`config.mk`:
```
export PLATFORM = ihp-sg13g2
export DESIGN_NAME = defuzz_wavg
export DESIGN_NICKNAME = d
export VERILOG_FILES = /design/src/rtl/defuzz_wavg.sv
export SDC_FILE = /design/constraint.sdc
export NUM_CORES = 1
export LEC_CHECK = 0
export BUFFER_PORTS_ARGS = -buffer_cell sg13g2_buf_2
export CAP_MARGIN = 15
export CORE_MARGIN = 20
export CORE_UTILIZATION = 58
export CTS_CLUSTER_SIZE = 7
export DETAILED_ROUTE_END_ITERATION = 10
export HOLD_SLACK_MARGIN = 0.06
export PLACE_DENSITY = 0.8
export SYNTH_ARGS = -nofsm -noshare
export SYNTH_HDL_FRONTEND = slang
export SYNTH_SLANG_ARGS = --single-unit
```
`constraint.sdc`:
```
create_clock -name clk -period 5.1 [get_ports clk]
set_clock_uncertainty 0.1 [all_clocks]
set_input_delay 1.02 -clock clk [delete_from_list [all_inputs] [get_ports clk]]
set_output_delay 1.02 -clock clk [all_outputs]
set_load 0.03 [all_outputs]
```
`src/rtl/defuzz_wavg.sv`:
```
// Weighted-average defuzzifier: sum(mu_i*s_i)/sum(mu_i) for three singleton rules,
// using one time-shared 16x8 multiplier and an 8-step restoring divider.
module defuzz_wavg (
  input  logic              clk,
  input  logic              rst_n,
  input  logic              in_valid,
  output logic              in_ready,
  input  logic [15:0]       mu_neg,
  input  logic [15:0]       mu_zero,
  input  logic [15:0]       mu_pos,
  input  logic signed [7:0] s_neg,
  input  logic signed [7:0] s_zero,
  input  logic signed [7:0] s_pos,
  output logic              out_valid,
  input  logic              out_ready,
  output logic signed [7:0] y,
  output logic              zero_den
);

  typedef enum logic [2:0] {IDLE, MAC, PREP, DIV, DONE} state_t;

  state_t state, state_nxt;

  logic [15:0]        mu_n_c, mu_z_c, mu_p_c;
  logic signed [7:0]  s_n_c, s_z_c, s_p_c;
  logic [1:0]         term_cnt;
  logic [2:0]         bit_cnt;
  logic signed [25:0] num_acc;
  logic [17:0]        den_acc;
  logic               num_neg;
  logic [25:0]        rem;
  logic [25:0]        dvs;
  logic [7:0]         quo;

  logic [15:0]        mul_a;
  logic signed [7:0]  mul_b;
  logic signed [23:0] mul_a_ext, mul_b_ext, prod;
  logic               rem_ge;
  logic [7:0]         quo_nxt;

  function automatic logic [25:0] abs_num(input logic signed [25:0] v);
    logic [25:0] u;
    u = v;
    return v[25] ? (~u + 26'd1) : u;
  endfunction

  function automatic logic signed [7:0] apply_sign(input logic [7:0] mag, input logic neg);
    logic [7:0] r;
    r = neg ? (~mag + 8'd1) : mag;
    return $signed(r);
  endfunction

  // Operand select for the shared multiplier: neg, zero, pos in successive MAC cycles
  always_comb begin
    mul_a = mu_n_c;
    mul_b = s_n_c;
    case (term_cnt)
      2'd1:    begin mul_a = mu_z_c; mul_b = s_z_c; end
      2'd2:    begin mul_a = mu_p_c; mul_b = s_p_c; end
      default: begin mul_a = mu_n_c; mul_b = s_n_c; end
    endcase
  end

  assign mul_a_ext = $signed({8'd0, mul_a});
  assign mul_b_ext = {{16{mul_b[7]}}, mul_b};
  assign prod      = mul_a_ext * mul_b_ext;
  assign rem_ge    = (rem >= dvs);
  assign quo_nxt   = {quo[6:0], rem_ge};

  assign in_ready  = (state == IDLE);
  assign out_valid = (state == DONE);

  always_ff @(posedge clk) begin
    if (!rst_n) state <= IDLE;
    else        state <= state_nxt;
  end

  always_comb begin
    state_nxt = state;
    case (state)
      IDLE: if (in_valid) state_nxt = MAC;
      MAC:  if (term_cnt == 2'd2) state_nxt = PREP;
      PREP: state_nxt = (den_acc == 18'd0) ? DONE : DIV;
      DIV:  if (bit_cnt == 3'd7) state_nxt = DONE;
      DONE: if (out_ready) state_nxt = IDLE;
      default: state_nxt = IDLE;
    endcase
  end

  always_ff @(posedge clk) begin
    if (!rst_n) begin
      mu_n_c   <= '0;
      mu_z_c   <= '0;
      mu_p_c   <= '0;
      s_n_c    <= '0;
      s_z_c    <= '0;
      s_p_c    <= '0;
      term_cnt <= '0;
      bit_cnt  <= '0;
      num_acc  <= '0;
      den_acc  <= '0;
      num_neg  <= 1'b0;
      rem      <= '0;
      dvs      <= '0;
      quo      <= '0;
      y        <= '0;
      zero_den <= 1'b0;
    end else begin
      case (state)
        IDLE: if (in_valid) begin
          mu_n_c   <= mu_neg;
          mu_z_c   <= mu_zero;
          mu_p_c   <= mu_pos;
          s_n_c    <= s_neg;
          s_z_c    <= s_zero;
          s_p_c    <= s_pos;
          num_acc  <= '0;
          den_acc  <= '0;
          term_cnt <= '0;
          zero_den <= 1'b0;
        end
        MAC: begin
          num_acc  <= num_acc + {{2{prod[23]}}, prod};
          den_acc  <= den_acc + {2'b00, mul_a};
          term_cnt <= term_cnt + 2'd1;
        end
        PREP: if (den_acc == 18'd0) begin
          y        <= '0;
          zero_den <= 1'b1;
        end else begin
          num_neg <= num_acc[25];
          rem     <= abs_num(num_acc);
          // Divisor starts at den*2^7 so the first step yields quotient bit 7
          dvs     <= {1'b0, den_acc, 7'd0};
          quo     <= '0;
          bit_cnt <= '0;
        end
        DIV: begin
          if (rem_ge) rem <= rem - dvs;
          dvs     <= dvs >> 1;
          quo     <= quo_nxt;
          bit_cnt <= bit_cnt + 3'd1;
          if (bit_cnt == 3'd7) y <= apply_sign(quo_nxt, num_neg);
        end
        default: ;
      endcase
    end
  end

endmodule

```
==> impl_metrics.json <==
{
  "grt_pass1_vias": 18950,
  "root_buffer": "buf_8",
  "layout-drive-gt1-share_pct": 9.292,
  "fillers": 3028,
  "ys_ff_latch": 192,
  "dr.pass1.iters": 5,
  "power.share.switching_pct": 32.08,
  "p_switching_w": 0.001885,
  "critical_path_buf_inv_count": 11,
  "yosysSeqAreaShare_pct": 26.81,
  "numCtsBuffers": 49,
  "drc": 0,
  "hold_buffers": 0,
  "synthCells": 2829,
  "worst_slack_ns": -0.2947,
  "tapCellCount": 0,
  "die_w_um": 286.0,
  "postSynthAreaPerCell_um2": 12.40,
  "via_count": 21140,
  "start_kind": "register",
  "intPower_w": 0.003990,
  "violations": "fanout limit, setup timing",
  "clk_latency_ns": 0.39,
  "num_antenna_cells": 0,
  "viasPerCell": 6.484,
  "drv_cap": 0,
  "crit_path_max_fanout": 7,
  "p_leak_nw": 1455,
  "core_mm2": 0.05945,
  "post-route-min-period_ns": 5.395,
  "layout.cells.non_filler": 3261,
  "syn2layout_area_growth_pct": 12.91,
  "hold_path_class": "reg2reg",
  "powerDensity_mw_per_mm2": 148.3,
  "final_hold_viol_count": 0,
  "slew-limit-headroom_pct": 83.78,
  "metal2Wirelength_mm": 40.25,
  "clk_pin_slew_worst_paths_ns": 0.03,
  "synthFlopType": "dfrbpq_1",
  "slowest_delay_ns": 0.22,
  "synth_area_mm2": 0.03509,
  "io_pins": 87,
  "postRouteAntennaNets": 0,
  "timing.fmax_mhz": 185.4,
  "grt_overflow": 0,
  "drv_slew": 0,
  "first_iter_violations": 1662,
  "grt_max_degree": 17,
  "routedWlPerCell_um": 24.59,
  "grt_setup_unrepaired": "true",
  "cp_slowest_cell": "dfrbpq_2",
  "multi_input_area_mm2": 0.02241,
  "endpoint_kind": "register",
  "dp_hpwl_mm": 62.08,
  "preCtsSetupSlack_ns": -0.2005,
  "highest_layer": "Metal5",
  "setup_viol": 6,
  "start_util_pct": 59.01,
  "wl_metal4_mm": 8.063,
  "critPathKind": "reg2reg",
  "ys_warn_count": 1,
  "route.metal3.wl_mm": 31.78,
  "worst_pin_slew_ns": 0.4067,
  "die_h_um": 286.0,
  "regArea_mm2": 0.009409,
  "dpl.cell_count": 3065,
  "critical_path_arrival_ns": 5.53,
  "status": "complete, but fails checks",
  "nets": 3339,
  "combPwrFrac_pct": 37.2,
  "seq_power_share_pct": 38.8,
  "routabilityCongestion": 0.5676,
  "cts_buffer_depth": 3,
  "yosysUniqueCellTypes": 38,
  "cts_tree": "done",
  "ir_drop_v": 0.009747,
  "die_area_mm2": 0.08177,
  "crit_required_ns": 5.24,
  "portBuffers": 86,
  "antenna_found_initial": 0,
  "finalCritPeriodShare_pct": 105.8,
  "crit_family": "compound AO/OA/AOI/OAI gates",
  "grt.total_usage_pct": 12.19,
  "drv_fanout": 1,
  "p_clk_share_pct": 24.1,
  "rows": 64,
  "routed_wl_mm": 80.20,
  "htreeDepth": 5,
  "grt_pass1_wl_mm": 121.3,
  "finalPower_w": 0.005876,
  "clock-sinks": 192
}
worst min-delay path, delay by kind of cell, from the launching register on:
kind | cells | cell delay, ns
flops | 1 | 0.17
simple gates | 1 | 0.04
compound gates | 1 | 0.04
registers in the layout (all words and copies together) (netlist names), 7 cells and up:
name / cells
rem: 26
s_z_c: 8
y: 8
mu_n_c: 16
mu_z_c: 16
s_n_c: 8
num_acc: 26
quo: 7
den_acc: 18
mu_p_c: 16
dvs: 25
s_p_c: 8
layout by cell type, fill, tap and decap left out, types with 10 or more instances in the layout:
cell type	synthesis	final
buf_1	255	369
nand2_1	368	360
a21oi_1	281	264
o21ai_1	240	240
nor2_1	239	235
tiehi	1	192
dfrbpq_1	192	190
xnor2_1	180	180
nand3_1	157	157
buf_2	36	135
a22oi_1	90	90
inv_1	87	86
xor2_1	72	72
mux2_1	80	67
nand2b_1	69	66
a21o_1	64	63
and2_1	64	61
nor3_1	66	58
nor2b_1	51	50
buf_8	19	45
a221oi_1	34	34
a21oi_2	12	29
or2_1	27	27
nand3b_1	23	23
nand4_1	19	19
buf_16	2	18
mux2_2	4	17
and3_1	18	17
nor4_1	19	16
nand2_2	6	14
or3_1	12	12
buf_4	24	10
power groups by stage:
| stage | clock (W) | sequential (W) | combinational (W) |
|---|---|---|---|
| 2_1_floorplan | 0 | 0.00224 | 0.00158 |
| 4_1_cts | 0.00142 | 0.00228 | 0.00200 |
| 3_3_place_gp | 0 | 0.00229 | 0.00186 |
| 3_5_place_dp | 0 | 0.00229 | 0.00194 |
| 5_1_grt | 0.00149 | 0.00229 | 0.00238 |
| 6_report | 0.00141 | 0.00228 | 0.00218 |
kinds of logic (layout without fill, tap and decap cells):
logic type | after synthesis | in the layout | share of synthesized area [%]
buffers and inverters | 423 | 664 | 10.09
muxes | 84 | 84 | 4.365
xor gates and xnor gates | 252 | 252 | 10.43
and+or+nand+nor | 1152 | 1152 | 27.65
other | 1 | 192 | 0.02069
AOI/OAI and AO/OA | 725 | 725 | 20.64
DFF | 192 | 192 | 26.81
path summary, 6_finish.rpt:
check                                 from                        to  slack, ns  cells past startpoint
setup / recovery  term_cnt[0]$_SDFFE_PN0P_  num_acc[24]$_SDFFE_PN0P_      -0.29                     40
hold / removal           y[7]$_SDFFE_PN0P_         y[7]$_SDFFE_PN0P_       0.19                      2
setup reg to reg  term_cnt[0]$_SDFFE_PN0P_  num_acc[24]$_SDFFE_PN0P_      -0.29                     40
hold reg to reg          y[7]$_SDFFE_PN0P_         y[7]$_SDFFE_PN0P_       0.19                      2
stage by stage:
stage	hold WS, ns	area, µm²	TNS, ns	util, %
2_1_floorplan	0.1669	36470	0	-
3_3_place_gp	0.1743	36500	-0.07646	61.40
3_5_place_dp	0.1790	36500	-0.6446	61.40
4_1_cts	0.1871	38410	0	64.61
5_1_grt	0.2004	39620	-3.870	66.63
6_report	0.1856	39620	-1.496	66.63
cell usage after synthesis, types with 2 or more instances:
cell	n	area share, %
a22oi_1	90	2.8
o21ai_1	240	6.2
a21oi_1	281	7.3
buf_4	24	0.99
nor2_2	2	0.062
nand2b_1	69	1.8
buf_8	19	1.3
mux2_1	80	4.1
nor2_1	239	4.9
buf_2	36	0.93
a221oi_1	34	1.4
or2_1	27	0.70
and2_1	64	1.7
buf_1	255	5.3
nor3_1	66	1.7
xnor2_1	180	7.4
and3_1	18	0.65
and4_1	5	0.21
mux2_2	4	0.23
a21o_1	64	2.3
a21o_2	4	0.17
dfrbpq_1	192	27
a21oi_2	12	0.50
nand4_1	19	0.59
buf_16	2	0.26
nand3_1	157	4.1
nand2_1	368	7.6
inv_1	87	1.3
nor2b_1	51	1.3
nand2_2	6	0.19
nor4_1	19	0.59
xor2_1	72	3.0
or3_1	12	0.43
or4_1	5	0.21
nand3b_1	23	0.83
final cells by class:
type / count / area share (%)
Sequential cell: 192 / 23.75
Clock buffer: 49 / 3.797
Multi-Input combinational cell: 2213 / 56.57
Timing Repair Buffer: 528 / 11.16
Inverter: 87 / 1.200
Tie cell: 192 / 3.517
routing by layer:
| layer | vias to the layer above | track usage, % |
|---|---|---|
| Metal1 | 10360 | - |
| Metal2 | 9531 | 31.95 |
| Metal3 | 1240 | 17.65 |
| Metal4 | 16 | 0.7510 |
| Metal5 | - | 0 |
what timing repair did:
action	in CTS	in global routing
setup buffers	43	105
pin swaps	24	106
endpoints found under the setup margin	4	33
gates resized for setup	26	92
No activity file was read; power rests on OpenSTA's default activity.
